--- config.mk ---
export PLATFORM = asap7
export DESIGN_NAME = hit_monit_scheduler
export DESIGN_NICKNAME = d
export VERILOG_FILES = /design/src/rtl/monit_sched_pkg.sv /design/src/rtl/monit_period_timer.sv /design/src/rtl/hit_monit_scheduler.sv
export SDC_FILE = /design/constraint.sdc
export NUM_CORES = 1
export LEC_CHECK = 0
export BUFFER_PORTS_ARGS = -buffer_cell BUFx3_ASAP7_75t_R
export CAP_MARGIN = 20
export CORE_AREA = 1 1 8.4 10.4
export CORNER = BC
export CTS_BUF_LIST = BUFx16f_ASAP7_75t_R
export DETAILED_ROUTE_END_ITERATION = 6
export DIE_AREA = 0 0 9.4 11.4
export PLACE_DENSITY = 0.8
export SYNTH_ARGS = -nofsm -noshare
export SYNTH_HDL_FRONTEND = slang
export SYNTH_SLANG_ARGS = --single-unit
--- constraint.sdc ---
# times in ps, capacitances in fF
create_clock -name clk_in -period 648 [get_ports clk_in]
set_input_delay 129.6 -clock clk_in [delete_from_list [all_inputs] [get_ports clk_in]]
set_output_delay 129.6 -clock clk_in [all_outputs]
set_load 0.5 [all_outputs]
--- src/rtl/monit_sched_pkg.sv ---
// Shared types and widths for the hit/busy monitor scheduler.
package monit_sched_pkg;

    typedef enum logic [1:0] {
        ST_IDLE   = 2'd0,
        ST_SETTLE = 2'd1,
        ST_COUNT  = 2'd2,
        ST_UPDATE = 2'd3
    } state_t;

    localparam int SEL_W  = 3;
    localparam int PCNT_W = 16;
    localparam int OCNT_W = 8;

endpackage

--- src/rtl/monit_period_timer.sv ---
// Period timer: counts 0..PERIOD-1 while enabled and flags the two
// positions the scheduler FSM branches on.
module monit_period_timer #(
    parameter int PERIOD = 50_000,
    parameter int SETTLE = 4
) (
    input  logic clk,
    input  logic rst_n,
    input  logic clr,
    input  logic en,
    output logic settle_done,
    output logic period_last
);

    localparam int TW = (PERIOD > 2) ? $clog2(PERIOD) : 2;

    logic [TW-1:0] count_reg;

    always_ff @(posedge clk) begin
        if (!rst_n || clr) begin
            count_reg <= '0;
        end else if (en) begin
            count_reg <= (count_reg == TW'(PERIOD - 1)) ? '0 : count_reg + TW'(1);
        end
    end

    // period_last fires one clock early so the FSM lands in UPDATE on PERIOD-1
    assign settle_done = (count_reg == TW'(SETTLE - 1));
    assign period_last = (count_reg == TW'(PERIOD - 2));

endmodule

--- src/rtl/hit_monit_scheduler.sv ---
// Sequencer for hit/busy counting: periodic update strobe, channel rotation,
// settle blanking and snapshot request/overrun tracking.
module hit_monit_scheduler
    import monit_sched_pkg::*;
#(
    parameter int UPDATE_PERIOD = 50_000,
    parameter int SETTLE_CYCLES = 4,
    parameter int HIT_CH        = 8,
    parameter int BUSY_CH       = 2
) (
    input  logic              clk_in,
    input  logic              rst_in_N,
    input  logic              enable_in,
    input  logic              hit_fix_en_in,
    input  logic [SEL_W-1:0]  hit_monit_fix_sel_in,
    input  logic              busy_fix_en_in,
    input  logic              busy_monit_fix_sel_in,
    input  logic              snap_ack_in,
    output logic              update_end_out,
    output logic [SEL_W-1:0]  hit_monit_sel_out,
    output logic              busy_monit_sel_out,
    output logic              monit_valid_out,
    output logic              snap_req_out,
    output logic              overrun_out,
    output logic [OCNT_W-1:0] overrun_cnt_out,
    output logic [PCNT_W-1:0] period_cnt_out,
    output logic [1:0]        state_out
);

    state_t state_reg, state_next;

    logic settle_done;
    logic period_last;
    logic timer_clr;

    logic [SEL_W-1:0]  hit_sel_reg, hit_sel_next;
    logic              busy_sel_reg, busy_sel_next;
    logic [PCNT_W-1:0] period_cnt_reg;
    logic [OCNT_W-1:0] overrun_cnt_reg;
    logic              update_end_reg;
    logic              monit_valid_reg;
    logic              snap_req_reg;
    logic              overrun_reg;

    logic start_run;
    logic boundary;
    logic enter_update;

    assign timer_clr = (state_reg == ST_IDLE) || !enable_in;

    monit_period_timer #(
        .PERIOD (UPDATE_PERIOD),
        .SETTLE (SETTLE_CYCLES)
    ) u_timer (
        .clk         (clk_in),
        .rst_n       (rst_in_N),
        .clr         (timer_clr),
        .en          (enable_in),
        .settle_done (settle_done),
        .period_last (period_last)
    );

    always_ff @(posedge clk_in) begin
        if (!rst_in_N) begin
            state_reg <= ST_IDLE;
        end else begin
            state_reg <= state_next;
        end
    end

    always_comb begin
        state_next = state_reg;
        if (!enable_in) begin
            state_next = ST_IDLE;
        end else begin
            case (state_reg)
                ST_IDLE:   state_next = ST_SETTLE;
                ST_SETTLE: if (settle_done) state_next = ST_COUNT;
                ST_COUNT:  if (period_last) state_next = ST_UPDATE;
                ST_UPDATE: state_next = ST_SETTLE;
                default:   state_next = ST_IDLE;
            endcase
        end
    end

    assign start_run    = (state_reg == ST_IDLE)   && (state_next == ST_SETTLE);
    assign boundary     = (state_reg == ST_UPDATE) && (state_next == ST_SETTLE);
    assign enter_update = (state_reg != ST_UPDATE) && (state_next == ST_UPDATE);

    // Fix inputs are only looked at when a period starts, never mid-period
    always_comb begin
        hit_sel_next  = hit_sel_reg;
        busy_sel_next = busy_sel_reg;
        if (start_run) begin
            hit_sel_next  = hit_fix_en_in  ? hit_monit_fix_sel_in  : '0;
            busy_sel_next = busy_fix_en_in ? busy_monit_fix_sel_in : 1'b0;
        end else if (boundary) begin
            if (hit_fix_en_in) begin
                hit_sel_next = hit_monit_fix_sel_in;
            end else if (hit_sel_reg == SEL_W'(HIT_CH - 1)) begin
                hit_sel_next = '0;
            end else begin
                hit_sel_next = hit_sel_reg + SEL_W'(1);
            end
            if (busy_fix_en_in) begin
                busy_sel_next = busy_monit_fix_sel_in;
            end else if (busy_sel_reg == 1'(BUSY_CH - 1)) begin
                busy_sel_next = 1'b0;
            end else begin
                busy_sel_next = busy_sel_reg + 1'b1;
            end
        end
    end

    always_ff @(posedge clk_in) begin
        if (!rst_in_N) begin
            update_end_reg  <= 1'b0;
            monit_valid_reg <= 1'b0;
            hit_sel_reg     <= '0;
            busy_sel_reg    <= 1'b0;
            period_cnt_reg  <= '0;
            snap_req_reg    <= 1'b0;
            overrun_reg     <= 1'b0;
            overrun_cnt_reg <= '0;
        end else begin
            update_end_reg  <= (state_next == ST_UPDATE);
            monit_valid_reg <= (state_next == ST_COUNT);
            hit_sel_reg     <= hit_sel_next;
            busy_sel_reg    <= busy_sel_next;
            if (enter_update) begin
                period_cnt_reg <= period_cnt_reg + PCNT_W'(1);
                snap_req_reg   <= 1'b1;
                // A coincident ack retires the old request, so no overrun
                if (snap_req_reg && !snap_ack_in) begin
                    overrun_reg <= 1'b1;
                    if (overrun_cnt_reg != '1) begin
                        overrun_cnt_reg <= overrun_cnt_reg + OCNT_W'(1);
                    end
                end
            end else if (snap_req_reg && snap_ack_in) begin
                snap_req_reg <= 1'b0;
            end
        end
    end

    assign update_end_out     = update_end_reg;
    assign monit_valid_out    = monit_valid_reg;
    assign hit_monit_sel_out  = hit_sel_reg;
    assign busy_monit_sel_out = busy_sel_reg;
    assign period_cnt_out     = period_cnt_reg;
    assign snap_req_out       = snap_req_reg;
    assign overrun_out        = overrun_reg;
    assign overrun_cnt_out    = overrun_cnt_reg;
    assign state_out          = state_reg;

endmodule

--- asap7_excerpts/config.mk ---
# Some lines of asap7/config.mk
# The design's config.mk overrides what is set with ?=.
export DONT_USE_CELLS          = *x1p*_ASAP7* *xp*_ASAP7*
export DONT_USE_CELLS          += SDF* ICG*
export PLACE_DENSITY ?= 0.60
export MIN_ROUTING_LAYER       ?= M2
export MIN_CLK_ROUTING_LAYER   ?= M4
export MAX_ROUTING_LAYER       ?= M7
--- asap7_excerpts/tech.lef ---
# Some lines of asap7/lef/asap7_tech_1x_201209.lef
LAYER M2
  TYPE ROUTING ;
  DIRECTION HORIZONTAL ;
  WIDTH 0.018 ;
  PITCH 0.045 0.036 ;
END M2
LAYER M3
  TYPE ROUTING ;
  DIRECTION VERTICAL ;
  PITCH 0.036 ;
  WIDTH 0.018 ;
END M3
LAYER M4
  TYPE ROUTING ;
  DIRECTION HORIZONTAL ;
  PITCH 0.048 ;
  WIDTH 0.024 ;
END M4
LAYER M5
  TYPE ROUTING ;
  DIRECTION VERTICAL ;
  PITCH 0.048 ;
  WIDTH 0.024 ;
END M5
LAYER M6
  TYPE ROUTING ;
  DIRECTION HORIZONTAL ;
  PITCH 0.064 ;
  WIDTH 0.032 ;
END M6
LAYER M7
  TYPE ROUTING ;
  DIRECTION VERTICAL ;
  PITCH 0.064 ;
  WIDTH 0.032 ;
  TYPE ROUTING ;
  DIRECTION VERTICAL ;
END M7
# Some lines of asap7/lef/asap7sc7p5t_28_R_1x_220121a.lef
SITE asap7sc7p5t
  CLASS CORE ;
  SIZE 0.054 BY 0.270 ;
END asap7sc7p5t
--- asap7_excerpts/setRC.tcl ---
# Some lines of asap7/setRC.tcl
# Resistance in kohm and capacitance in fF, per um of wire. Final timing uses extracted values instead.
set_layer_rc -layer M2 -resistance 4.62311E-02 -capacitance 1.84542E-01
set_layer_rc -layer M3 -resistance 3.63251E-02 -capacitance 1.53955E-01
set_layer_rc -layer M4 -resistance 2.03083E-02 -capacitance 1.89434E-01
set_layer_rc -layer M5 -resistance 1.93005E-02 -capacitance 1.71593E-01
set_layer_rc -layer M6 -resistance 1.18619E-02 -capacitance 1.76146E-01
set_layer_rc -layer M7 -resistance 1.25311E-02 -capacitance 1.47030E-01
set_wire_rc -signal -resistance 3.23151E-02 -capacitance 1.73323E-01
set_wire_rc -clock -resistance 5.13971E-02 -capacitance 1.44549E-01
--- asap7_excerpts/cells.lib ---
/* Excerpt of the cell library that the flow read, with its values unchanged. It holds, for a
   selection of cell families, the type with the most instances after synthesis of run 1. It also
   covers part of the worst setup path after synthesis of run 1. Some of that path's arcs have their
   delay table, with only the index points near the path's slews and loads. All files have the units
   and conditions of the first. Everything else is left out. */
/* asap7/lib/NLDM/asap7sc7p5t_INVBUF_RVT_FF_nldm_220122.lib.gz */
library (asap7sc7p5t_INVBUF_RVT_FF_nldm_211120) {
  delay_model : table_lookup;
  capacitive_load_unit (1,ff);
  leakage_power_unit : "1pW";
  time_unit : "1ps";
  voltage_unit : "1V";
  nom_temperature : 0;
  nom_voltage : 0.77;
  operating_conditions (PVT_0P77V_0C) {
    process : 1;
    temperature : 0;
    voltage : 0.77;
  }
  lu_table_template (delay_template_7x7_x1) {
    variable_1 : input_net_transition;
    variable_2 : total_output_net_capacitance;
  }
  cell (BUFx2_ASAP7_75t_R) {
    area : 0.0729;
    pin (Y) {
      direction : output;
      function : "A";
      timing () {
        related_pin : "A";
        timing_sense : positive_unate;
        timing_type : combinational;
        cell_rise (delay_template_7x7_x1) {
          index_1 ("5, 10");
          index_2 ("2.88, 5.76, 11.52, 23.04");
          values ( \
            "15.1458, 19.2469, 27.0069, 42.2618", \
            "16.6819, 20.7855, 28.5441, 43.7948" \
          );
        }
        cell_fall (delay_template_7x7_x1) {
          index_1 ("10, 20");
          index_2 ("2.88, 5.76");
          values ( \
            "17.2451, 21.0313", \
            "20.3794, 24.1683" \
          );
        }
      }
    }
    pin (A) {
      direction : input;
      capacitance : 0.577042;
    }
  }
  cell (INVx1_ASAP7_75t_R) {
    area : 0.04374;
    leakage_power () {
      value : 32.6162;
    }
    pin (Y) {
      direction : output;
      function : "!A";
      timing () {
        related_pin : "A";
        timing_sense : negative_unate;
        timing_type : combinational;
        cell_fall (delay_template_7x7_x1) {
          index_1 ("20, 40");
          index_2 ("2.88, 5.76");
          values ( \
            "14.3589, 21.2492", \
            "18.6943, 27.2499" \
          );
        }
      }
    }
    pin (A) {
      direction : input;
      capacitance : 0.683716;
    }
  }
}
/* asap7/lib/NLDM/asap7sc7p5t_SIMPLE_RVT_FF_nldm_211120.lib.gz */
library (asap7sc7p5t_SIMPLE_RVT_FF_nldm_250407) {
  lu_table_template (delay_template_7x7) {
    variable_1 : input_net_transition;
    variable_2 : total_output_net_capacitance;
  }
  cell (AND2x2_ASAP7_75t_R) {
    area : 0.08748;
    pin (Y) {
      direction : output;
      function : "(A * B)";
      timing () {
        related_pin : "B";
        timing_sense : positive_unate;
        timing_type : combinational;
        cell_rise (delay_template_7x7) {
          index_1 ("5, 10");
          index_2 ("1.44, 2.88, 5.76");
          values ( \
            "14.5526, 17.064, 21.3821", \
            "16.0074, 18.5079, 22.8394" \
          );
        }
      }
    }
    pin (A) {
      direction : input;
      capacitance : 0.565527;
    }
    pin (B) {
      direction : input;
      capacitance : 0.577011;
    }
  }
  cell (AND3x1_ASAP7_75t_R) {
    area : 0.08748;
    cell_leakage_power : 64.4823;
    leakage_power () {
      value : 64.4823;
    }
    pin (Y) {
      direction : output;
      function : "(A * B * C)";
    }
    pin (A) {
      direction : input;
      capacitance : 0.653322;
    }
    pin (B) {
      direction : input;
      capacitance : 0.612447;
    }
    pin (C) {
      direction : input;
      capacitance : 0.645417;
    }
  }
  cell (OR4x1_ASAP7_75t_R) {
    area : 0.10206;
    pin (Y) {
      direction : output;
      function : "(A) + (B) + (C) + (D)";
      timing () {
        related_pin : "B";
        timing_sense : positive_unate;
        timing_type : combinational;
        cell_fall (delay_template_7x7) {
          index_1 ("20, 40");
          index_2 ("2.88, 5.76");
          values ( \
            "34.3977, 42.3257", \
            "38.4304, 46.4657" \
          );
        }
      }
    }
    pin (A) {
      direction : input;
      capacitance : 0.65693;
    }
    pin (B) {
      direction : input;
      capacitance : 0.613645;
    }
    pin (C) {
      direction : input;
      capacitance : 0.612334;
    }
    pin (D) {
      direction : input;
      capacitance : 0.630443;
    }
  }
  cell (OR5x1_ASAP7_75t_R) {
    area : 0.11664;
    pin (Y) {
      direction : output;
      function : "(A) + (B) + (C) + (D) + (E)";
      timing () {
        related_pin : "C";
        timing_sense : positive_unate;
        timing_type : combinational;
        cell_fall (delay_template_7x7) {
          index_1 ("20, 40, 80");
          index_2 ("0.72, 1.44");
          values ( \
            "32.4741, 35.6496", \
            "35.7405, 38.9704", \
            "40.6715, 43.9765" \
          );
        }
      }
    }
    pin (A) {
      direction : input;
      capacitance : 0.56734;
    }
    pin (B) {
      direction : input;
      capacitance : 0.522478;
    }
    pin (C) {
      direction : input;
      capacitance : 0.520474;
    }
    pin (D) {
      direction : input;
      capacitance : 0.52088;
    }
    pin (E) {
      direction : input;
      capacitance : 0.561649;
    }
  }
  cell (XOR2x2_ASAP7_75t_R) {
    area : 0.16038;
    pin (Y) {
      direction : output;
      function : "(A * !B) + (!A * B)";
      timing () {
        related_pin : "B";
        timing_sense : non_unate;
        timing_type : combinational;
        cell_rise (delay_template_7x7) {
          index_1 ("10, 20, 40");
          index_2 ("1.44, 2.88");
          values ( \
            "25.3921, 28.0178", \
            "28.3523, 30.9757", \
            "32.7811, 35.3928" \
          );
        }
      }
    }
    pin (A) {
      direction : input;
      capacitance : 0.995826;
    }
    pin (B) {
      direction : input;
      capacitance : 1.08174;
    }
  }
}
/* asap7/lib/NLDM/asap7sc7p5t_SEQ_RVT_FF_nldm_220123.lib */
library (asap7sc7p5t_SEQ_RVT_FF_nldm_220123) {
  cell (DFFHQNx1_ASAP7_75t_R) {
    area : 0.2916;
    leakage_power () {
      value : 150.698;
    }
    pin (QN) {
      direction : output;
      function : "IQN";
    }
    pin (CLK) {
      direction : input;
      capacitance : 0.52201;
    }
    pin (D) {
      direction : input;
      capacitance : 0.62135;
    }
    ff (IQN,IQNN) {
      clocked_on : "CLK";
      next_state : "!D";
    }
  }
}
After elaboration in Yosys (flattened, before gate mapping) --
Cells that the tools add are included.
Cells by class: reduce and logical (&&, ||, !) cells 16, equal/unequal tests 12, add/subtract/negate cells 5, muxes and demuxes 17
Operator list (count):
- $add 16x1->16 const B | 2
- $eq 16x16->1 const B | 2
- $eq 16x2->1 const B | 1
- $mux 16 | 1
- $mux 3 | 5
- $add 8x1->8 const B | 1
- $eq 2x2->1 const B | 4
- $ne 8x8->1 const B | 1
- $mux 1 | 7
- $mux 2 | 3
- $pmux 2 s3 | 1
- $logic_and 1x1->1 | 5
- $eq 2x1->1 const B | 2
- $reduce_bool 2->1 | 2
- $add 3x1->3 const B | 1
- $eq 3x3->1 const B | 1
- $logic_not 1->1 | 3
- $reduce_and 3->1 | 1
- $logic_not 2->1 | 1
- $logic_or 1x1->1 | 2
- $ne 2x2->1 const B | 1
- $reduce_and 2->1 | 1
- $reduce_or 2->1 | 1
- $add 1x1->1 const B | 1
Storage, ports and cells: register bits 50, input port bits 10

Depth between registers and ports, before layout --
Gate-level depths: netlist of run 1.
depth after elaboration 8, mapped depth 7, mapped depth without buffers 5

Modules after synthesis --
A second synthesis of run 1 with hierarchy kept.
Unflattened totals: cell total of the unflattened synthesis 280, area total of the unflattened synthesis 35.954 um^2
By module, submodules not included:
- hit_monit_scheduler | sequential area each 9.914 um^2, area each 24.115 um^2, instances 1, cells an instance 192
- monit_period_timer | sequential area each 4.666 um^2, area each 11.839 um^2, instances 1, cells an instance 88

Worst setup path before layout of run 1 --
No wires, ideal clock.
path type input-to-reg, from input enable_in, to register u_timer.count_reg[13], cell stages on the path 7, arrival 298.2 ps, library setup time 15.0 ps, setup slack 334.8 ps, data required time 633.0 ps, path through BUFx2 > INVx1 > OR4x1 > OR5x1 > BUFx2 > XOR2x2 > AND2x2
Between the ends: longest elaborated chain between the ends 3
Ends and longest elaborated chain:
- start, declared | RTL line hit_monit_scheduler.sv:13 | input logic enable_in,
- $logic_not 1->1
- $logic_or 1x1->1 | RTL line hit_monit_scheduler.sv:49 | assign timer_clr = (state_reg == ST_IDLE) || !enable_in;
- $logic_or 1x1->1 | RTL line monit_period_timer.sv:20 | if (!rst_n || clr) begin
- end signal, assigned | RTL line monit_period_timer.sv:23 | count_reg <= (count_reg == TW'(PERIOD - 1)) ? '0 : count_reg + TW'(1);
- end, declared | RTL line monit_period_timer.sv:17 | logic [TW-1:0] count_reg;
Several ways; a longest one is shown, not always the timed one. A chain may end at the register's enable or synchronous reset.

Final worst setup path of run 1 --
Ends and elaborated chain as after synthesis.

Cells and area after synthesis of run 1, for the excerpt's cell types --
Cells by type:
- DFFHQNx1 | count 50, area 14.580 um^2
- INVx1 | count 48, area 2.100 um^2
- AND3x1 | count 24, area 2.100 um^2
- AND2x2 | count 23, area 2.012 um^2
- OR4x1 | count 11, area 1.123 um^2
- OR5x1 | count 9, area 1.050 um^2
- BUFx2 | count 8, area 0.583 um^2
- XOR2x2 | count 5, area 0.802 um^2
- types not in the excerpt (25) | count 127, area 13.632 um^2
- all cells | count 305, area 37.981 um^2

Worst setup path after synthesis of run 1, arc by arc --
No wires, ideal clock.
Launch: path type input-to-reg, input arrival 129.6 ps
Arc by arc:
- BUFx2 | timing arc A -> Y, edges rise -> rise, input transition 0.0 ps, load 6.28 fF, cell delay 18.4 ps
- INVx1 | timing arc A -> Y, edges rise -> fall, input transition 21.5 ps, load 3.91 fF, cell delay 17.2 ps
- OR4x1 | timing arc B -> Y, edges fall -> fall, input transition 23.1 ps, load 4.68 fF, cell delay 40.0 ps
- OR5x1 | timing arc C -> Y, edges fall -> fall, input transition 29.5 ps, load 0.58 fF, cell delay 33.4 ps
- BUFx2 | timing arc A -> Y, edges fall -> fall, input transition 10.8 ps, load 5.13 fF, cell delay 20.4 ps
- XOR2x2 | timing arc B -> Y, edges fall -> rise, input transition 15.8 ps, load 0.58 fF, cell delay 25.5 ps
- AND2x2 | timing arc B -> Y, edges rise -> rise, input transition 6.7 ps, load 0.62 fF, cell delay 13.6 ps
At the end point: arrival 298.2 ps, data required time 633.0 ps, setup slack 334.8 ps

==> metrics.md, run 1 <==
| Metric | Value |
|---|---|
| Status | `complete, no violations` |
| Post-route clock period utilization | `43.6%` |
| Fin util | `66.8%` |
| Gr usage total | `7.64%` |
| Crit path kind | `input port to register` |
| Longest Clk Path Bufs | `2` |
| XOR/XNOR Fraction of Synth Area | `3.80%` |
| CP Capture Type | `register` |
| Hold Path Origin | `period_cnt_out[14]$_SDFFE_PN0P_` |
| Max Slew Vio Count | `0` |
| Reg-to-Reg End | `period_cnt_out[14]$_SDFFE_PN0P_` |
| Reg2reg start | `period_cnt_out[0]$_SDFFE_PN0P_` |
| ANT cells | `0` |
| Slowest CP cell | `OR5x1` |
| YS warnings | `1` |
| Total power | `261 uW` |
| Largest net degree at the start of global routing | `38` |
| Seq/Total Area, Yosys | `38.4%` |
| First-pass iteration count of the detailed router | `4` |
| Power per cell area | `5790 nW/um^2` |
| Yosys reg bits | `50` |
| First-pass GRT wire length | `1.12 mm` |
| Cells after Synth | `305` |
| Drt drc | `0` |
| Hold worst-path end | `period_cnt_out[14]$_SDFFE_PN0P_` |
| Final Hold Fails | `0` |
| Post-detail-place hpwl | `490 um` |
| Post-Place Worst Slack | `330 ps` |
| Root buf cell | `BUFx16f` |
| Final WL | `667 um` |
| WP data arrival | `305 ps` |
| Iteration-0 DRC Markers | `70` |
| Std cell rows | `34` |
| Core area | `67.4 um^2` |
| HP Class | `register to register` |
| Min setup slack post-route | `365 ps` |
| Setup Skew | `2.94 ps` |
| Peak supply drop | `1.84 mV` |
| Dominant synthesized flop cell | `DFFHQNx1` |
| Area grow syn2layout | `18.5%` |
| Clk Latency, worst-skew pair | `33 ps` |
| Share of layout cells above drive strength 1 | `34.1%` |
| Hold Path Stages | `1` |
| Clock-pin slew on the worst setup and hold paths | `10 ps` |
| Synth Cell Area | `38.0 um^2` |
| Max-Cap Viols | `0` |
| Post-CTS sizing | `0` |
| RSZ-0062 raised after global routing | `no` |
| Adder-cell area share of the yosys netlist | `0%` |
| CP peak stage delay | `51 ps` |
| Die Y | `11.4 um` |
| Simple-gate share of the synthesized area | `34.5%` |
| GRT overflow | `0` |
| Unique cell type count in the Yosys netlist | `33` |
| Reg2reg setup slack | `410 ps` |
| Gpl congestion | `0.544` |
| Crit path buf inv count | `2` |
| PortBufs | `43` |
| FFs w/ async S/R, synth | `0%` |
| Slew Limit Headroom | `73.0%` |
| Pleak | `29.3 nW` |
| DR WL/cell | `1.61 um` |
| Largest family of logic cells by synthesized area | `simple AND/OR/NAND/NOR gates` |
| Syn Nets | `315` |
| Total negative slack | `0 ps` |
| I/O pin total | `44` |
| Critical Path RT | `670 ps` |
| Fraction of the mapped netlist area in compound gates | `15.8%` |
| Worst Path Max Fanout | `8` |
| Vias/cell | `6.84` |
| DRT antenna net count | `0` |
| Post-CTS setup buffer count | `0` |
| Critical path cell sequence | `BUFx3, INVx1, OR4x1, OR5x1, XOR2x2, AND2x2` |
| Vias in the first global route | `2709` |
| Initial Util | `56.3%` |
| R2R depth | `5` |
| # clock sinks | `50` |
| Synth Area per Inst | `0.125 um^2` |
| Peak Freq | `3540 MHz` |
| Via count | `2833` |
| Final nets | `355` |
| Tmin final | `283 ps` |
| TritonCTS clock tree | `done` |
| H-tree Lvls | `2` |
| Clock buffer count from CTS | `5` |
| Setup Viol. Count Final | `0` |
| CP Launch Type | `input port` |
| Die width | `9.40 um` |
| Hold buffer count at CTS | `0` |
| Worst Tran Pin Value | `86.4 ps` |
| Die area | `107 um^2` |
| CP top delay family | `simple AND/OR/NAND/NOR gates` |
[routing by layer]
layer  wire (um)  vias up  global-route usage, %
M6             0        0                      0
M7             0        -                      0
M3           337      147                   16.0
M4            47       35                   2.26
M1             -     1151                      -
M2           252     1500                   15.7
M5            29        0                   3.07
[report_power, final]
part           internal, mW  switching (mW)  total (mW)
Clock                0.0851          0.0464       0.132
Combinational       0.00495         0.00557      0.0105
Sequential            0.118        0.000948       0.119
Total                 0.208          0.0529       0.261
[cell usage in the layout (no fill, tap or decap), types with 11 or more instances in the layout]
master / n
OA211x2: 12
BUFx3: 43
INVx1: 48
AND3x1: 24
OR4x1: 11
OR3x1: 19
OR2x2: 12
AND2x2: 23
DFFHQNx1: 50
AO21x1: 11
[how the worst max path moves through the flow]
| stage | start | end | slack (ps) | depth (start not counted) |
|---|---|---|---|---|
| floorplan | enable_in | u_timer.count_reg[13]$_SDFFE_PP0P_ | 335 | 7 |
| global placement | enable_in | u_timer.count_reg[13]$_SDFFE_PP0P_ | 333 | 6 |
| detailed placement | enable_in | u_timer.count_reg[13]$_SDFFE_PP0P_ | 330 | 6 |
| CTS | enable_in | u_timer.count_reg[13]$_SDFFE_PP0P_ | 367 | 6 |
| global route | enable_in | u_timer.count_reg[13]$_SDFFE_PP0P_ | 365 | 6 |
| finish | enable_in | u_timer.count_reg[13]$_SDFFE_PP0P_ | 365 | 6 |
[cells in the mapped netlist (2+ instances only)]
cell      number  share of area [%]
OR4x1         11                3.0
INVx1         48                5.5
OA211x2       12                3.7
AND5x1         7                2.1
AND3x1        24                5.5
BUFx3          2               0.46
XOR2x2         5                2.1
BUFx2          8                1.5
NOR2x1        10                2.3
AO21x1        11                2.5
AOI221x1       2                1.1
AO31x2         2                1.2
AO221x1        2               0.77
XNOR2x2        4                1.7
OR5x1          9                2.8
OR3x1         19                4.4
DFFHQNx1      50                 38
OA21x2         4                1.1
OAI21x1        9                2.8
AND4x1        10                2.7
AND2x2        23                5.3
NAND2x1       10                2.3
OR2x2         12                2.8
AOI21x1        2               0.61
[stage by stage]
step / instances / hold slack, ps / instance area (um^2)
finish: 414 / 42.5 / 45.0
global route: 414 / 44.6 / 45.0
CTS: 414 / 42.8 / 45.0
detailed placement: 406 / 42.5 / 43.0
global placement: 406 / 41.7 / 43.0
floorplan: 305 / 40.2 / 38.0
[cells by family (layout without fill, tap and decap cells)]
family,count (synthesis),after routing
DFF,50,50
AOI/OAI and AO/OA,49,49
and+or+nand+nor,139,139
xor gates and xnor gates,9,9
buffers and inverters,58,99
[cell type report]
cell class,instances,area [um^2]
Sequential cell,50,14.6
Tap cell,68,1.98
Clock buffer,6,1.92
Clock inverter,2,0.117
Fill cell,381,22.4
Timing Repair Buffer,43,3.76
Multi-Input combinational cell,197,20.5
Inverter,48,2.10
(Power assumes the default switching activity.)
==> inputs of run 2 (changes only) <==
- ABC_AREA: unset -> 1
- CORE_AREA: 1 1 8.4 10.4 -> 1 1 9.3 11.5
- DIE_AREA: 0 0 9.4 11.4 -> 0 0 10.3 12.5
- PLACE_DENSITY: 0.8 -> 0.77
- clock period: 648 -> 250 ps (I/O delays scaled with it)
==> metrics.md, run 2 <==
| Metric | Value |
|---|---|
| Final nets | `394` |
| Design Area, Final | `50.4 um^2` |
| Synth Cell Area | `43.6 um^2` |
| M4 WL post-DR | `24 um` |
| Min setup slack post-route | `9.49 ps` |
| Peak supply drop | `4.65 mV` |
| First-pass iteration count of the detailed router | `2` |
| Most common cell in the synthesized netlist | `INVx1` |
| Post-Place Worst Slack | `10.4 ps` |
| Syn Nets | `350` |
| Iteration-0 DRC Markers | `47` |
| Setup Skew | `2.85 ps` |
| Core area | `84.8 um^2` |
| Vias/cell | `5.92` |
| Crit path kind | `register to register` |
| Initial Util | `51.4%` |
| Share of layout cells above drive strength 1 | `33.3%` |
| Via count | `2723` |
| Die area | `129 um^2` |
| Die width | `10.3 um` |
| I/O pin total | `44` |
| Wl on M2 | `244 um` |
| Area grow syn2layout | `15.8%` |
| HP Class | `input port to register` |
| Yosys reg bits | `50` |
| PortBufs | `43` |
| R2R depth | `9` |
| Unique cell type count in the Yosys netlist | `32` |
| Post-synth top cells | `58 x INVx1, 50 x DFFHQNx1, 35 x NOR2x1` |
| Cells after Synth | `340` |
| Final WL | `681 um` |
| Post-route clock period utilization | `96.2%` |
| Post-CTS setup buffer count | `0` |
| Gr usage total | `6.79%` |
| Vias in the first global route | `2711` |
| Final Hold Fails | `0` |
| Fin util | `59.5%` |
| Commonest non-fill, non-tap cell in the layout | `INVx1` |
| Power per cell area | `12800 nW/um^2` |
| Peak Freq | `4160 MHz` |
| Max-Cap Viols | `0` |
| Finished Layout Cells | `460` |
| CP Launch Type | `register` |
| Max Slew Vio Count | `0` |
| Seq/Total Area, Yosys | `33.5%` |
| Largest net degree at the start of global routing | `19` |
| Hold Slack | `36.7 ps` |
| H-tree Lvls | `2` |
| WP data arrival | `268 ps` |
| Drt drc | `0` |
| FFs w/ async S/R, synth | `0%` |
| Most frequent cells in the layout | `58 x INVx1, 50 x DFFHQNx1, 47 x BUFx3` |
| First-pass GRT wire length | `1.15 mm` |
| Clk Latency, worst-skew pair | `33 ps` |
| # clock sinks | `50` |
| Die Y | `12.5 um` |
| Total negative slack | `0 ps` |
| M3 wire length | `381 um` |
| Longest Clk Path Bufs | `2` |
| Total power | `647 uW` |
| Root buf cell | `BUFx16f` |
| YS warnings | `1` |
| DR WL/cell | `1.48 um` |
| Pleak | `31.7 nW` |
| Setup Viol. Count Final | `0` |
| Dominant synthesized flop cell | `DFFHQNx1` |
| Largest area contributor in the netlist | `DFFHQNx1` |
| CP Capture Type | `register` |
| RSZ-0062 raised after global routing | `no` |
| Placed cells | `453` |
| Placed inst area | `48.7 um^2` |
| Post-CTS sizing | `0` |
| ANT cells | `0` |
| Std cell rows | `38` |
| Worst Tran Pin Value | `79.3 ps` |
| TritonCTS clock tree | `done` |
| Hold buffer count at CTS | `0` |
| Status | `complete, no violations` |
| Gpl congestion | `0.507` |
| Worst Path Max Fanout | `14` |
| DRT antenna net count | `0` |
| Tmin final | `241 ps` |
| Post-detail-place hpwl | `558 um` |
| Slew Limit Headroom | `75.2%` |
| GRT overflow | `0` |
| Synth Area per Inst | `0.128 um^2` |
| Post-synth top area share | `33.5%` |
| Clock-pin slew on the worst setup and hold paths | `10 ps` |
| Clock buffer count from CTS | `5` |
| Highest metal used | `M5` |
| Hold Path Stages | `2` |
| Ranking of synthesized cells by area | `DFFHQNx1 33%, NOR2x1 7.0%, INVx1 5.8%` |
| Critical Path RT | `278 ps` |
==> run 2: cell types whose count changed in the layout (fill, tap and decap cells not counted), sizes merged, moves of 9 or more <==
cell,before,now
NAND2,10,32
AOI21,2,17
INV,50,65
AND4,10,0
OR5,10,0
OR4,11,1
OR2,13,1
NOR2,10,44
AND2,23,13
NAND3,0,17
OA211,12,3
OA21,4,15
OR3,20,2
==> run 2: layer usage <==
metal,vias up,track usage [%]
M7,-,0
M1,1154,-
M3,83,16.5
M5,0,2.42
M4,34,1.54
M6,0,0
M2,1452,12.2
==> run 2: area by class of cell <==
type                    count  area, um^2
fillers                   444        34.3
multi-input cells         217        24.9
flip-flops and latches     50        14.6
repair buffers             47        4.11
inverters                  63        2.86
well taps                  76        2.22
clock buffers               5        1.60
clock inverters             2       0.131
==> run 2: power breakdown <==
| part | internal (mW) | leakage [nW] | switching [mW] | total, mW |
|---|---|---|---|---|
| clock | 0.185 | 1.71 | 0.115 | 0.301 |
| combinational | 0.0181 | 21.7 | 0.0197 | 0.0378 |
| sequential | 0.306 | 8.23 | 0.00247 | 0.308 |
| total | 0.509 | 31.7 | 0.137 | 0.647 |
==> run 2: cells by family after synthesis <==
kind of cell	Yosys count	synth area share (%)
compound gates	68	17.5
xor+xnor	13	4.79
buf+inv	73	9.27
flops	50	33.5
simple gates	136	35.0
==> run 2: path summary, 6_finish.rpt <==
check | endpoint | from | slack, ps
worst min-delay path | state_out[1]$_SDFF_PN0_ | enable_in | 37
worst max-delay path | overrun_cnt_out[7]$_SDFFE_PN0P_ | u_timer.count_reg[8]$_SDFFE_PP0P_ | 9
worst min register to register | period_cnt_out[9]$_SDFFE_PN0P_ | period_cnt_out[9]$_SDFFE_PN0P_ | 40
worst max register to register | overrun_cnt_out[7]$_SDFFE_PN0P_ | u_timer.count_reg[8]$_SDFFE_PP0P_ | 9
==> run 2: worst max-delay path: stages, from the launching register on <==
cell and delay [ps]:
DFFHQNx1 60, NOR2x2 18, AND2x4 18, NAND2x2 12, INVx2 9, NAND2x2 12, NOR3x2 36, NAND2x2 35
NOR2x1 11, OA21x2 17
==> inputs of run 3 (changes only) <==
- CORE_AREA: 1 1 9.3 11.5 -> 1 1 8.9 11
- DIE_AREA: 0 0 10.3 12.5 -> 0 0 9.9 12
- PLACE_DENSITY: 0.77 -> 0.8
- clock period: 250 -> 296 ps (I/O delays scaled with it)
==> metrics.md, run 3 (same netlist as run 2, synthesis figures left out) <==
| Metric | Value |
|---|---|
| Critical Path RT | `314 ps` |
| Gr usage total | `7.10%` |
| Max Slew Vio Count | `0` |
| Iteration-0 DRC Markers | `39` |
| Initial Util | `57.2%` |
| Commonest non-fill, non-tap cell in the layout | `INVx1` |
| Pleak | `32.0 nW` |
| GRT Max-Usage Layer | `M3` |
| Max-Cap Viols | `0` |
| CP Capture Type | `register` |
| M3 usage | `15.9%` |
| Final nets | `391` |
| Clock-pin slew on the worst setup and hold paths | `10 ps` |
| M4 Use GR | `2.01%` |
| Die Y | `12 um` |
| # clock sinks | `50` |
| Hold buffer count at CTS | `0` |
| GRT overflow | `0` |
| First-pass iteration count of the detailed router | `3` |
| DR WL/cell | `1.47 um` |
| Setup Viol. Count Final | `0` |
| Clock buffer count from CTS | `5` |
| DRT antenna net count | `0` |
| Final WL | `667 um` |
| I/O pin total | `44` |
| Setup Skew | `2.39 ps` |
| Clk Latency, worst-skew pair | `32 ps` |
| Power per cell area | `12100 nW/um^2` |
| Crit path kind | `register to register` |
| Post-route clock period utilization | `80.3%` |
| H-tree Lvls | `2` |
| Cell mode on critical path | `NAND2x2` |
| Worst Path Max Fanout | `14` |
| Total power | `617 uW` |
| Sequential Power Share | `42.1%` |
| Finished Layout Cells | `454` |
| Placed cells | `446` |
| Longest Clk Path Bufs | `2` |
| Worst Tran Pin Value | `123 ps` |
| WP data arrival | `256 ps` |
| Crit path buf inv count | `1` |
| Slowest CP cell | `DFFHQNx1` |
| RSZ-0062 raised after global routing | `no` |
| Area grow syn2layout | `16.8%` |
| Root buf cell | `BUFx16f` |
| Via count | `2754` |
| Tmin final | `238 ps` |
| Peak Freq | `4210 MHz` |
| Fin util | `66.9%` |
| CP peak stage delay | `60 ps` |
| Critical path cell sequence | `NOR2x2, AND2x4, NAND2x2, INVx2, NAND2x2, NOR3x2, NAND2x2, OAI21x1, AOI21x1` |
| Psw | `127 uW` |
| Logic gate share of total power | `5.1%` |
| Std cell rows | `36` |
| Post-CTS setup buffer count | `0` |
| Vias in the first global route | `2669` |
| Post-detail-place hpwl | `526 um` |
| Peak supply drop | `3.89 mV` |
| CP Launch Type | `register` |
| Most frequent cells in the layout | `58 x INVx1, 50 x DFFHQNx1, 44 x BUFx3` |
| Global Route M2 Usage | `14.2%` |
| Slew Limit Headroom | `61.5%` |
| Fill cells | `404` |
| Core area | `76.1 um^2` |
| Gpl congestion | `0.548` |
| Clock share of power | `52.8%` |
| Status | `complete, no violations` |
| First-pass GRT wire length | `1.13 mm` |
| TritonCTS clock tree | `done` |
| ANT cells | `0` |
| PortBufs | `43` |
| Internal power | `491 uW` |
| Share of layout cells above drive strength 1 | `33.0%` |
| HP Class | `register to register` |
| Vias/cell | `6.07` |
| Total negative slack | `0 ps` |
| Die width | `9.90 um` |
| Final Hold Fails | `0` |
| Drt drc | `0` |
| Post-CTS sizing | `0` |
| Largest net degree at the start of global routing | `19` |
| Die area | `119 um^2` |
| CP top delay family | `simple AND/OR/NAND/NOR gates` |
| Sw Ratio | `20.5%` |
[run 3: final timing paths]
path | startpoint | to | slack (ps) | depth (start not counted)
worst min register to register | period_cnt_out[9]$_SDFFE_PN0P_ | period_cnt_out[9]$_SDFFE_PN0P_ | 40 | 1
worst max register to register | u_timer.count_reg[8]$_SDFFE_PP0P_ | overrun_cnt_out[2]$_SDFFE_PN0P_ | 58 | 9
worst min-delay path | period_cnt_out[9]$_SDFFE_PN0P_ | period_cnt_out[9]$_SDFFE_PN0P_ | 40 | 1
worst max-delay path | u_timer.count_reg[8]$_SDFFE_PP0P_ | overrun_cnt_out[2]$_SDFFE_PN0P_ | 58 | 9
[run 3: power by group through the flow]
stage / sequential, mW / clock [mW] / combinational, mW
after floorplan: 0.267 / 0 / 0.0233
after global placement: 0.267 / 0 / 0.0313
after detailed placement: 0.267 / 0 / 0.0314
after CTS: 0.260 / 0.328 / 0.0315
after global routing: 0.260 / 0.336 / 0.0328
final: 0.260 / 0.326 / 0.0312
[run 3: layer usage]
| layer | up-vias | routed length (um) |
|---|---|---|
| M1 | 1148 | - |
| M2 | 1474 | 240 |
| M3 | 102 | 363 |
| M4 | 30 | 39 |
| M5 | 0 | 23 |
| M6 | 0 | 0 |
| M7 | - | 0 |
[run 3: layout make-up]
type	instances	area [um^2]	area share [%]
clock buffers	7	2.25	4.41
clock inverters	1	0.321	0.630
inverters	63	2.86	5.62
multi-input cells	217	24.9	49.0
flip-flops and latches	50	14.6	28.7
well taps	72	2.10	4.13
repair buffers	44	3.85	7.56
[run 3: metrics by stage]
| stage | hold WS, ps | area, um^2 | setup slack [ps] |
|---|---|---|---|
| 2_1_floorplan | 37.6 | 43.6 | 81.8 |
| 3_3_place_gp | 40.2 | 48.3 | 61.4 |
| 3_5_place_dp | 40.7 | 48.3 | 57.9 |
| 4_1_cts | 41.0 | 50.9 | 58.4 |
| 5_1_grt | 42.2 | 50.9 | 48.1 |
| 6_report | 40.4 | 50.9 | 58.4 |
